[src/rtl/imem_loader.sv]
// Byte-stream program loader: writes a counted, little-endian word image into
// instruction memory and holds the core in reset until the image is complete.
// Optional trailing checksum byte enabled by defining IMEM_LOADER_CHECKSUM_EN.
module imem_loader #(
  parameter  int IM_MEM_DEPTH      = 256,
  parameter  int INSTRUCTION_WIDTH = 32,
  localparam int ADDRESS_WIDTH     = $clog2(IM_MEM_DEPTH)
) (
  input  logic                         clk,
  input  logic                         rstN,
  input  logic                         loadStart,
  input  logic [7:0]                   byteIn,
  input  logic                         byteValid,
  output logic                         byteReady,
  output logic                         imWrite,
  output logic [ADDRESS_WIDTH-1:0]     imAddr,
  output logic [INSTRUCTION_WIDTH-1:0] imData,
  output logic                         cpuRstN,
  output logic                         busy,
  output logic                         loadError
);

  typedef enum logic [2:0] {
    S_IDLE,
    S_CNT_LO,
    S_CNT_HI,
    S_DATA,
`ifdef IMEM_LOADER_CHECKSUM_EN
    S_CHECK,
`endif
    S_DONE,
    S_ERROR
  } state_t;

  state_t r_state;
  state_t w_state_next;

  logic        w_byte_ready;
  logic        w_busy;
  logic        w_start;
  logic        w_xfer;
  logic        w_word_done;
  logic        w_last_word;
  logic [15:0] w_count_full;

  logic [15:0] r_count;
  logic [15:0] r_word_idx;
  logic [1:0]  r_byte_idx;
  logic [23:0] r_asm;
  logic        r_im_write;
  logic [ADDRESS_WIDTH-1:0]     r_im_addr;
  logic [INSTRUCTION_WIDTH-1:0] r_im_data;
  logic        r_cpu_rst_n;
  logic        r_load_error;
`ifdef IMEM_LOADER_CHECKSUM_EN
  logic [7:0]  r_csum;
`endif

  assign w_xfer       = byteValid && w_byte_ready;
  assign w_count_full = {byteIn, r_count[7:0]};
  assign w_word_done  = w_xfer && (r_state == S_DATA) && (r_byte_idx == 2'd3);
  assign w_last_word  = (r_word_idx == (r_count - 16'd1));

  // NOTE: state and datapath registers use non-blocking assignments so every
  // flop samples the pre-edge values of its neighbours.
  always_ff @(posedge clk or negedge rstN) begin
    if (!rstN) r_state <= S_IDLE;
    else       r_state <= w_state_next;
  end

  // NOTE: every signal written here gets a default first, so no path leaves
  // it unassigned and no latch is inferred.
  always_comb begin
    w_state_next = r_state;
    w_byte_ready = 1'b0;
    w_busy       = 1'b0;
    w_start      = 1'b0;
    unique case (r_state)
      S_IDLE, S_DONE, S_ERROR: begin
        if (loadStart) begin
          w_start      = 1'b1;
          w_state_next = S_CNT_LO;
        end
      end
      S_CNT_LO: begin
        w_byte_ready = 1'b1;
        w_busy       = 1'b1;
        if (w_xfer) w_state_next = S_CNT_HI;
      end
      S_CNT_HI: begin
        w_byte_ready = 1'b1;
        w_busy       = 1'b1;
        if (w_xfer) begin
          if (w_count_full == 16'd0)
`ifdef IMEM_LOADER_CHECKSUM_EN
            w_state_next = S_CHECK;
`else
            w_state_next = S_DONE;
`endif
          else if ({1'b0, w_count_full} > 17'(IM_MEM_DEPTH))
            w_state_next = S_ERROR;
          else
            w_state_next = S_DATA;
        end
      end
      S_DATA: begin
        w_byte_ready = 1'b1;
        w_busy       = 1'b1;
        if (w_word_done && w_last_word)
`ifdef IMEM_LOADER_CHECKSUM_EN
          w_state_next = S_CHECK;
`else
          w_state_next = S_DONE;
`endif
      end
`ifdef IMEM_LOADER_CHECKSUM_EN
      S_CHECK: begin
        w_byte_ready = 1'b1;
        w_busy       = 1'b1;
        if (w_xfer) w_state_next = (byteIn == r_csum) ? S_DONE : S_ERROR;
      end
`endif
      default: w_state_next = S_IDLE;
    endcase
  end

  // Datapath: count capture, word assembly and the memory write port.
  always_ff @(posedge clk or negedge rstN) begin
    if (!rstN) begin
      r_count      <= '0;
      r_word_idx   <= '0;
      r_byte_idx   <= '0;
      r_asm        <= '0;
      r_im_write   <= 1'b0;
      r_im_addr    <= '0;
      r_im_data    <= '0;
      r_cpu_rst_n  <= 1'b0;
      r_load_error <= 1'b0;
`ifdef IMEM_LOADER_CHECKSUM_EN
      r_csum       <= '0;
`endif
    end else begin
      r_im_write  <= 1'b0;
      // Release the core only after a full cycle in DONE; a restart drops it at once.
      r_cpu_rst_n <= (r_state == S_DONE) && !loadStart;

      if (w_start) begin
        r_word_idx   <= '0;
        r_byte_idx   <= '0;
        r_load_error <= 1'b0;
`ifdef IMEM_LOADER_CHECKSUM_EN
        r_csum       <= '0;
`endif
      end else if (w_state_next == S_ERROR) begin
        r_load_error <= 1'b1;
      end

      if (w_xfer) begin
        unique case (r_state)
          S_CNT_LO: r_count[7:0]  <= byteIn;
          S_CNT_HI: r_count[15:8] <= byteIn;
          S_DATA: begin
            r_byte_idx <= r_byte_idx + 2'd1;
`ifdef IMEM_LOADER_CHECKSUM_EN
            r_csum     <= r_csum + byteIn;
`endif
            if (r_byte_idx == 2'd3) begin
              // First byte received lands in bits 7:0 of the written word.
              r_im_data  <= {byteIn, r_asm};
              r_im_addr  <= r_word_idx[ADDRESS_WIDTH-1:0];
              r_im_write <= 1'b1;
              r_word_idx <= r_word_idx + 16'd1;
            end else begin
              r_asm <= {byteIn, r_asm[23:8]};
            end
          end
          default: ;
        endcase
      end
    end
  end

  assign byteReady = w_byte_ready;
  assign busy      = w_busy;
  assign imWrite   = r_im_write;
  assign imAddr    = r_im_addr;
  assign imData    = r_im_data;
  assign cpuRstN   = r_cpu_rst_n;
  assign loadError = r_load_error;

endmodule
[config.mk]
export PLATFORM = asap7
export DESIGN_NAME = imem_loader
export DESIGN_NICKNAME = d
export VERILOG_FILES = /design/src/rtl/imem_loader.sv
export SDC_FILE = /design/constraint.sdc
export NUM_CORES = 1
export LEC_CHECK = 0
export BUFFER_PORTS_ARGS = -buffer_cell BUFx2_ASAP7_75t_R
export CORE_MARGIN = 1.5
export CORE_UTILIZATION = 60
export CORNER = TC
export CTS_CLUSTER_DIAMETER = 15
export DETAILED_ROUTE_END_ITERATION = 6
export PLACE_DENSITY_LB_ADDON = 0.15
export SYNTH_ARGS = -nofsm -noshare
export SYNTH_HDL_FRONTEND = slang
export SYNTH_SLANG_ARGS = --single-unit
[constraint.sdc]
# times in ps, capacitances in fF
create_clock -name clk -period 460 [get_ports clk]
set_clock_uncertainty 15 [all_clocks]
set_input_delay 92 -clock clk [delete_from_list [all_inputs] [get_ports clk]]
set_output_delay 92 -clock clk [all_outputs]
set_load 3 [all_outputs]
=== Word level (Yosys, flattened, before mapping) ===
Index checks and enable logic that the tools add are counted.

* Bits in latches: 0
* Register bits after elaboration: 104
* RAM bits: 0
* Memory bits (read-only): 0
* Output and inout port bits: 45
* Logic and storage cells: 61
* Memories kept: 0

* Bitwise logic cells: 1
* $add $sub $neg: 3
* $lt $le $gt $ge: 1
* Equality and inequality tests: 8
* Divide/modulo/power cells: 0
* Reductions and logical operators: 15
* Mux-type cells: 22
* Multipliers: 0
* Shift operators: 0

{| class="wikitable"
|+ Operator list
! cell !! number
|-
| 16-bit two-way mux || 4
|-
| 3-bit two-way mux || 6
|-
| 16-bit by 1-bit adder with 16-bit output (second input constant) || 1
|-
| 16-bit == test || 1
|-
| 16-bit by 9-bit greater-than comparator with 1-bit output (second input constant) || 1
|-
| 16-bit zero test || 1
|-
| 16-bit by 1-bit subtractor with 16-bit output (second input constant) || 1
|-
| 3-bit one-hot mux with 4 select lines || 1
|-
| 3-bit == test (second input constant) || 3
|-
| 1-bit two-way mux || 8
|-
| 3-bit by 2-bit == test with 1-bit output (second input constant) || 2
|-
| 2-bit two-way mux || 3
|-
| 3-bit AND reduction || 2
|-
| 3-bit OR reduction || 2
|-
| 1-bit logical AND || 5
|-
| 2-bit AND reduction || 2
|-
| 3-bit by 1-bit == test with 1-bit output (second input constant) || 1
|-
| 3-bit zero test || 1
|-
| 2-bit by 1-bit adder with 2-bit output (second input constant) || 1
|-
| 2-bit == test (second input constant) || 1
|-
| 2-bit nonzero test || 1
|-
| 1-bit zero test || 1
|-
| 1-bit NOT || 1
|}

=== Logic depth before layout (Yosys ltp) ===
Gate-level depths: netlist (run 1).

* Depth in word-level cells: 12
* Mapped depth: 9
* Depth with buffers taken out: 7

=== Worst setup path before layout (run 1) ===
No wires, ideal clock.

* Kind: register to register
* Start point: reg r_count[1]
* End point: reg r_load_error (netlist: loadError)
* Cell stages (with the launch flop): 9
* Path buffers: 1
* Period minus slack after synthesis: 393.4 ps
* Setup time: 28.2 ps
* Data required time: 416.8 ps
* Arrival: 350.1 ps
* Setup slack: 66.6 ps
* Cell sequence: DFFASRHQNx1 AND4x1 BUFx2 AND2x4 AND5x1 XNOR2x2 OR5x1 OR5x1 AOI221x1

* Cells in the longest elaborated chain, start to end: 7

{| class="wikitable"
|+ RTL lines
! what !! RTL line !! RTL
|-
| start, declared || 46 || <nowiki>logic [15:0] r_count;</nowiki>
|-
| start signal, assigned || 160 || <nowiki>S_CNT_LO: r_count[7:0] <= byteIn;</nowiki>
|-
| 16-bit by 1-bit subtractor with 16-bit output / 16-bit by 9-bit greater-than comparator with 1-bit output (equally long branches) || 62, 100 ||
|-
| 16-bit == test / 3-bit two-way mux (equally long branches) || 62, 100 ||
|-
| 1-bit logical AND / 3-bit two-way mux (equally long branches) || 109, 94 ||
|-
| 3-bit two-way mux (on tied branches) || 109, 93 ||
|-
| 3-bit one-hot mux with 4 select lines (*) || 78 || <nowiki>unique case (r_state)</nowiki>
|-
| 3-bit == test (*) || 154 || <nowiki>end else if (w_state_next == S_ERROR) begin</nowiki>
|-
| 2-bit nonzero test (no line) (*) || n/a ||
|-
| end signal, assigned || 138 || <nowiki>r_load_error <= 1'b0;</nowiki>
|-
| end signal, assigned || 150 || <nowiki>r_load_error <= 1'b0;</nowiki>
|-
| end signal, assigned || 155 || <nowiki>r_load_error <= 1'b1;</nowiki>
|-
| end, declared || 54 || <nowiki>logic r_load_error;</nowiki>
|}

Mark *: on every way between the ends. The rest lies on a longest branch, timed or not.
A chain may end at the register's enable or synchronous reset.

=== Worst setup path in the final report (run 1) ===
* Start point: reg r_count[1]
* End point: reg r_state[2]

* Cells in the longest elaborated chain, start to end: 5

{| class="wikitable"
|+ RTL lines
! what !! RTL line !! RTL
|-
| 16-bit by 1-bit subtractor with 16-bit output / 16-bit by 9-bit greater-than comparator with 1-bit output (equally long branches) || 62, 100 ||
|-
| 16-bit == test / 3-bit two-way mux (equally long branches) || 62, 100 ||
|-
| 1-bit logical AND / 3-bit two-way mux (equally long branches) || 109, 94 ||
|-
| 3-bit two-way mux (on tied branches) || 109, 93 ||
|-
| 3-bit one-hot mux with 4 select lines (*) || 78 ||
|-
| net w_state_next[2] || 36 || <nowiki>state_t w_state_next;</nowiki>
|-
| end signal, assigned || 68 || <nowiki>else r_state <= w_state_next;</nowiki>
|-
| end, declared || 35 || <nowiki>state_t r_state;</nowiki>
|}

Mark *: on every way through the listed nets, which the timed path passes. The rest lies on a longest branch.

==> run metrics, run 1 <==
CP Buf/Inv Count=0; Leak=approximately 60 nW; DIE WIDTH=approximately 14 µm; # setup viols final=0; gr usage total=0.0845; total gr overflow=0; Worst path most repeated cell=OR5x1; Final HPWL DP=965 µm; Final Util=0.700; CTS tree=done; Synth Register Bits=104; CORE AREA=approximately 120 µm²; setup bufs post-CTS=0; max_cap viols=0; largest net degree at the start of global routing=69; first-pass GRT wire length=between 2 and 2.5 mm; commonest non-fill, non-tap cells in the layout=104 x DFFASRHQNx1, 104 x TIEHIx1, 73 x INVx1, 58 x BUFx2, 50 x AO21x1; Initial DRT Pass Iterations=3; # IOs=57; Worst EP required=about 490 ps; H-Tree Level Count=3; cts repair resizes=0; ANT nets after route=0; clk root buf=BUFx4; delay-heaviest family, CP=simple AND/OR/NAND/NOR gates; clock slew at the register clock pins of the worst setup and hold paths=around 30 ps; WL final=~1.3 mm; area grow syn2layout=14.8%; largest cells by area after synthesis=DFFASRHQNx1 52%, AO21x1 5.8%, OA21x2 4.7%; f_max=between 2 and 2.5 GHz; max incr delay on CP=81 ps; fraction of registers with async set/reset=1.00; IO Port Bufs=56; PwrDens=10200 mW/mm²; Initial DRC Count=150; setup TNS=0 ps; share of post-route cells with drive strength above 1=0.273; Tmin final=about 410 ps; Vias=4902; Yosys cell types=31; top_reg_cell synth=DFFASRHQNx1; Worst slew margin=0.406; syn avg cell area=approximately 0.15 µm²; DRC violations left=0; multi-input logic area=just over 30 µm²; Final Hold Viols=0; WP data arrival=between 400 and 500 ps; # fillers=between 600 and 700; Worst-Skew Late Latency=between 60 and 70 ps; Synth top area share=0.522; die height=about 14 µm; Yosys warnings=1; post-synthesis cell area=75.5 µm²; register area=39.4 µm²; Startpoint Class=flip-flop; RSZ-0062 raised after global routing=false; status=finished, final reports clean; maximum clock path buffer count=2; post-route clock period utilization=0.891; Ant. Diodes=0; measured slew at the worst slew-check pin=between 150 and 200 ps; VDD IR max=approximately 6700 µV; total power=around 0.89 mW; Hold WC Path Type=in -> async; Slowest-stage cell, CP=DFFASRHQNx1; Starting Density=0.610; DP Area=around 85 µm²; leading area contributor after synthesis=DFFASRHQNx1; cts hold-fix bufs=0; DIE AREA=202 µm²; row count=around 40; via density per instance=between 6 and 7; clock sinks=104; Num CTS Buffers=9; CP Cell Sequence=AND4x1 > AND2x4 > AND5x1 > XNOR2x2 > OR5x1 > OR5x1 > NAND2x1; final instance area=86.7 µm²; WL per Instance=approximately 1.8 µm; Max FO, Critical Path=8; post-synthesis sequential area ratio=0.522; Max Slew Vio Count=0; critical path class=reg -> reg; fin nets=between 600 and 700; vias in the first global route=4623; WHS=26.8 ps; Critical Path Sink Type=flip-flop; gpl congestion=around 0.53; cells after synthesis=between 500 and 600
registers in the layout, indices dropped and copies added, names as in the netlist:
name,flops
imData,32
loadError,1
imAddr,8
r_count,16
r_word_idx,16
r_byte_idx,2
cpuRstN,1
imWrite,1
r_state,3
r_asm,24
logic make-up after synthesis:
kind of cell           count (synthesis)  synth area share
flip-flops                           104             0.522
AO/OA/AOI/OAI                        117             0.158
XOR/XNOR                              26            0.0552
other                                  1          0.000579
AND/OR/NAND/NOR                      164             0.196
buffers and inverters                100            0.0682
synth_stat cells (7+ instances only):
cell type    number
AND2x2           27
AND3x1           30
AND4x1            8
AO21x1           50
AOI21x1          18
BUFx2            25
DFFASRHQNx1     104
INVx1            74
NAND2x1          32
NOR2x1           30
OA21x2           35
OR2x2             7
OR3x1            16
OR4x1             8
XNOR2x2          19
XOR2x2            7
worst reg2reg max path: cells and delay by family, from the launching register on:
| kind | cells | stage delay (ps) |
|---|---|---|
| XOR/XNOR | 1 | 36 |
| flip-flops | 1 | 81 |
| AND/OR/NAND/NOR | 6 | 258 |
cell type report:
cell class	count	share of cell area
sequential	104	0.455
multi-input combinational	307	0.356
timing repair buffer	62	0.0540
tie	104	0.0525
inverter	74	0.0375
tap	82	0.0276
clock buffer	12	0.0131
clock inverter	4	0.00421
through the flow:
| step | instances | setup WS (ps) |
|---|---|---|
| 2_1_floorplan | 615 | 66.7 |
| 3_3_place_gp | 733 | 58.4 |
| 3_5_place_dp | 733 | 52.2 |
| 4_1_cts | 749 | 51.6 |
| 5_1_grt | 749 | 39.2 |
| 6_report | 749 | 50.2 |
path summary, 6_finish.rpt:
| path | start | to | slack, ps | depth (start not counted) |
|---|---|---|---|---|
| setup / recovery | r_count[1] | r_state[2] | 50 | 7 |
| hold / removal | rstN | imData[10] | 27 | 1 |
| setup reg to reg | r_count[1] | r_state[2] | 50 | 7 |
| hold reg to reg | r_asm[2] | r_asm[2] | 44 | 1 |
| max in group asynchronous | rstN | imData[30] | 275 | 2 |
| min in group clk | byteIn[1] | r_asm[17] | 34 | 2 |
power by group:
group          switching [mW]  internal [mW]
Combinational           0.169          0.181
Clock                  0.0875         0.0464
Sequential             0.0795          0.322
routing by layer:
metal / track usage / wire length, µm
M6: 0 / 0
M7: 0 / 0
M5: 0.0254 / 30
M2: 0.195 / 478
M3: 0.169 / 661
M4: 0.0269 / 147
No activity file was read; power rests on OpenSTA's default activity.
==> run 2: changes to the inputs <==
Settings changed: GPL_TIMING_DRIVEN from default to 0.
==> run metrics, run 2 (synthesis gave the netlist of run 1 again) <==
Max FO, Critical Path=8 (unchanged); CP Cell Sequence=AND4x1 > BUFx2 > AND2x4 > AND5x1 > XNOR2x2 > OR5x1 > OR5x1 > AOI221x1; vias in the first global route=4745 (+2.6%); via density per instance=6.58 (+0.56%); Worst EP required=494 ps (+2 ps); Tmin final=419 ps (+9.22 ps); measured slew at the worst slew-check pin=71.2 ps (-119 ps); max reg flops=32 (unchanged); clock sinks=104 (unchanged); clk root buf=BUFx4; setup TNS=0 ps (unchanged); Startpoint Class=flip-flop; area grow syn2layout=19.3%; setup ws final=41.0 ps (-9.22 ps); R2R setup slack=41 ps (-9 ps); max incr delay on CP=84 ps (+2 ps); gr usage total=0.0900 (+0.00554); M3 WL=699 µm (+5.7%); first-pass GRT wire length=2.32 mm (+6.4%); commonest non-fill, non-tap cells in the layout=104 x DFFASRHQNx1, 104 x TIEHIx1, 80 x BUFx2, 74 x INVx1, 50 x AO21x1; Worst path most repeated cell=OR5x1; DIE WIDTH=14.2 µm (unchanged); placed cell count=756 (+3.1%); die height=14.2 µm (unchanged); DRC violations left=0 (unchanged); maximum clock path buffer count=2 (unchanged); Hold WC Path Type=in -> async; Starting Density=0.610 (unchanged); total gr overflow=0 (unchanged); ANT nets after route=0 (unchanged); dpl ws=46.1 ps (-6.15 ps); Num CTS Buffers=9 (unchanged); critical path class=reg -> reg; # IOs=57 (unchanged); WL per Instance=1.83 µm (+4.0%); Vias=5081 (+3.7%); Final HPWL DP=1.05 mm (+8.3%); cts repair resizes=0 (unchanged); Final Util=0.727 (+0.0271); RSZ-0062 raised after global routing=false; Max Slew Vio Count=0 (unchanged); # setup viols final=0 (unchanged); Worst slew margin=0.777 (+0.371); Initial DRT Pass Iterations=4 (+1); CORE AREA=124 µm² (unchanged); Final Hold Viols=0 (unchanged); largest net degree at the start of global routing=47 (-32%); post-route clock period utilization=0.911 (+0.0200); WL final=1.41 mm (+7.2%); Leak=65.9 nW (+6.8%); WL M2=514 µm (+7.5%); Ant. Diodes=0 (unchanged); max_cap viols=0 (unchanged); row count=41 (unchanged); clock slew at the register clock pins of the worst setup and hold paths=33 ps (+4 ps); status=finished, final reports clean; Slowest-stage cell, CP=DFFASRHQNx1; f_max=2.39 GHz (-2.2%); VDD IR max=6830 µV (+2.7%); Worst-Skew Late Latency=69 ps (+3 ps); WP data arrival=453 ps (+11 ps); IO Port Bufs=56 (unchanged); gpl congestion=0.548 (+3.8%); H-Tree Level Count=3 (unchanged); final cell count without fillers=772 (+3.1%); fin nets=697 (+3.4%); WHS=18.1 ps (-8.73 ps); Initial DRC Count=162 (+8.0%); cts hold-fix bufs=0 (unchanged); DIE AREA=202 µm² (unchanged); setup bufs post-CTS=0 (unchanged); Critical Path Sink Type=flip-flop; share of post-route cells with drive strength above 1=0.296 (+0.0228); CTS tree=done; PwrDens=10300 mW/mm² (+0.49%); M4 wire len=158 µm (+7.5%)
## run 2: changes by cell type in the layout (fill, tap and decap cells not counted), moves of 2 or more
cell	before	now
BUFx2	58	80
BUFx3	6	2
BUFx16f	0	2
CKINVDCx5p33	0	2
## run 2: metrics by stage
step | total power, mW | instance area, µm²
after floorplan | 0.701 | 80.0
after global placement | 0.766 | 86.5
after detailed placement | 0.776 | 87.6
after CTS | 0.927 | 90.0
after global routing | 0.959 | 90.0
final | 0.925 | 90.0
## run 2: path summary, 6_finish.rpt
check | startpoint | to | cells after the start
worst max-delay path | r_count[1] | loadError | 8
worst min-delay path | rstN | imData[6] | 2
worst max register to register | r_count[1] | loadError | 8
worst min register to register | r_asm[6] | r_asm[6] | 1
max in group asynchronous | rstN | r_count[14] | 4
min in group clk | byteIn[5] | r_count[13] | 2
## run 2: where the power goes
part           internal (mW)  switching [mW]
sequential             0.322          0.0755
clock                 0.0593          0.0963
combinational          0.192           0.180
## run 2: critical path: cells and delay by family, from the launching register on
family                 cells  cell delay, ps
AO/OA/AOI/OAI              1              22
XOR/XNOR                   1              37
buffers and inverters      1              30
flip-flops                 1              84
AND/OR/NAND/NOR            5             209
## run 2: per-layer routing
metal | global-route usage | vias to the layer above | part of all wire
M3 | 0.174 | 347 | 0.49
M4 | 0.0277 | 44 | 0.11
M5 | 0.0273 | 0 | 0.028
M1 | - | 1903 | -
M6 | 0 | 0 | 0
M2 | 0.215 | 2787 | 0.36
M7 | 0 | - | 0
## run 2: cell type report
class                      instances  area, µm²
sequential                       104       39.4
fill                             619       33.7
timing repair buffer              59       5.18
clock buffer                      11       1.30
clock inverter                     5       1.17
multi-input combinational        307       30.9
buffer                            26       1.91
tap                               82       2.39
tie                              104       4.55
inverter                          74       3.24
==> run 3: changes to the inputs <==
Settings changed: CORE_UTILIZATION 60 to 38.
==> run metrics, run 3 (synthesis gave the netlist of run 1 again) <==
status=finished, final reports clean; max reg flops=32 (unchanged); Initial DRC Count=128 (-21%); Starting Density=0.390 (-0.220); PwrDens=10300 mW/mm² (+0.25%); CORE AREA=193 µm² (+56%); Hold WC Path Type=in -> async; cts hold-fix bufs=0 (unchanged); Clk pwr share=0.172 (+0.004); Worst Setup SP=r_count[1]; fin nets=696 (-0.14%); critical path class=reg -> reg; Worst-Skew Late Latency=67 ps (-2 ps); area grow syn2layout=19.5%; WP data arrival=453 ps (about the same); Max FO, Critical Path=8 (unchanged); measured slew at the worst slew-check pin=92.8 ps (+21.6 ps); M3 WL=703 µm (+0.57%); Ant. Diodes=0 (unchanged); ANT nets after route=0 (unchanged); CP Cell Sequence=AND4x1 > BUFx2 > AND2x4 > AND5x1 > XNOR2x2 > OR5x1 > OR5x1 > AOI221x1; first-pass GRT wire length=2.37 mm (+2.2%); Power Internal=0.582 mW (+1.4%); vias in the first global route=4669 (-1.6%); gpl congestion=0.561 (+2.5%); IO Port Bufs=56 (unchanged); Startpoint Class=flip-flop; Leak=65.7 nW (-0.23%); post-route clock period utilization=0.907 (-0.00396); setup bufs post-CTS=0 (unchanged); WL per Instance=1.88 µm (+2.9%); Comb pwr share=0.399 (-0.003); RSZ-0062 raised after global routing=false; max_cap viols=0 (unchanged); gr usage total=0.0637 (-0.0263); Critical Path Sink Type=flip-flop; via density per instance=6.41 (-2.6%); setup TNS=0 ps (unchanged); row count=51 (+24%); Initial DRT Pass Iterations=4 (unchanged); Sw Ratio=0.374 (-0.00582); CTS tree=done; NetSw=0.348 mW (-1.0%); FF-to-FF Start=r_count[1]; DRC violations left=0 (unchanged); VDD IR max=2520 µV (-63%); Tmin final=417 ps (-1.82 ps); clk root buf=BUFx4; Max Slew Vio Count=0 (unchanged); H-Tree Level Count=3 (unchanged); maximum clock path buffer count=2 (unchanged); DIE AREA=292 µm² (+45%); # setup viols final=0 (unchanged); Worst slew margin=0.710 (-0.0674); final cell count without fillers=790 (+2.3%); share of post-route cells with drive strength above 1=0.294 (-0.00205); Worst path most repeated cell=OR5x1; Final Util=0.467 (-0.261); largest net degree at the start of global routing=44 (-6.4%); Slowest-stage cell, CP=DFFASRHQNx1; Sequential Power Share=0.429 (about the same); total gr overflow=0 (unchanged); Vias=5063 (-0.35%); clock slew at the register clock pins of the worst setup and hold paths=31 ps (-2 ps); # fillers=1023 (+65%); placed cell count=775 (+2.5%); die height=17.1 µm (+20%); cts repair resizes=0 (unchanged); DIE WIDTH=17.1 µm (+20%); commonest non-fill, non-tap cells in the layout=104 x DFFASRHQNx1, 104 x TIEHIx1, 80 x BUFx2, 74 x INVx1, 50 x AO21x1; Worst EP required=496 ps (+2 ps); # IOs=57 (unchanged); WL final=1.49 mm (+5.3%); Num CTS Buffers=9 (unchanged); WL M2=631 µm (+23%); M4 wire len=110 µm (-30%); clock sinks=104 (unchanged); Final Hold Viols=0 (unchanged); max incr delay on CP=84 ps (about the same); Final HPWL DP=1.12 mm (+6.8%); f_max=2.40 GHz (+0.44%)
==> run 3: power by group through the flow <==
stage	Combinational [mW]	Clock, mW	Sequential [mW]
after floorplan	0.307	0	0.393
after global placement	0.363	0	0.407
after detailed placement	0.371	0	0.407
after CTS	0.372	0.163	0.399
after global routing	0.391	0.172	0.405
final	0.371	0.160	0.399
==> run 3: worst max-delay path, delay by kind of cell (launching register included) <==
family                 cells  cell delay [ps]
XOR/XNOR                   1               36
buffers and inverters      1               30
AND/OR/NAND/NOR            5              211
flip-flops                 1               84
AO/OA/AOI/OAI              1               21
==> run 3: layout make-up <==
| type | count | area, µm² | area share |
|---|---|---|---|
| Inverter | 74 | 3.24 | 0.0359 |
| Clock inverter | 3 | 0.773 | 0.00856 |
| Tie cell | 104 | 4.55 | 0.0504 |
| Clock buffer | 12 | 1.53 | 0.0170 |
| Sequential cell | 104 | 39.4 | 0.437 |
| Tap cell | 102 | 2.97 | 0.0330 |
| Timing Repair Buffer | 58 | 4.97 | 0.0551 |
| Buffer | 26 | 1.91 | 0.0212 |
| Multi-Input combinational cell | 307 | 30.9 | 0.342 |
==> run 3: path summary, 6_finish.rpt <==
path                                  end  slack (ps)  cells after the start
max in group asynchronous       r_asm[11]         291                      3
setup / recovery                loadError          43                      8
hold reg to reg                  r_asm[3]          43                      1
min in group clk               r_count[5]          32                      2
setup reg to reg                loadError          43                      8
hold / removal             r_word_idx[11]          11                      1
==> run 3: per-layer routing <==
| layer | GRT usage | part of all wire | vias to the layer above |
|---|---|---|---|
| M3 | 0.120 | 0.47 | 229 |
| M5 | 0.0180 | 0.028 | 0 |
| M4 | 0.0159 | 0.074 | 37 |
| M6 | 0 | 0 | 0 |
| M2 | 0.159 | 0.42 | 2897 |
| M7 | 0 | 0 | - |
| M1 | - | - | 1900 |
==> run 3: per-stage QoR <==
stage / hold WS, ps / power [mW] / worst slack, ps / cell area, µm²
floorplan: 43.2 / 0.701 / 66.7 / 80.0
finish: 11.3 / 0.930 / 42.8 / 90.2
global route: 8.29 / 0.968 / 32.4 / 90.2
global placement: 44.8 / 0.770 / 43.7 / 87.0
detailed placement: 45.6 / 0.778 / 42.2 / 87.9
CTS: 10.7 / 0.935 / 44.7 / 90.2
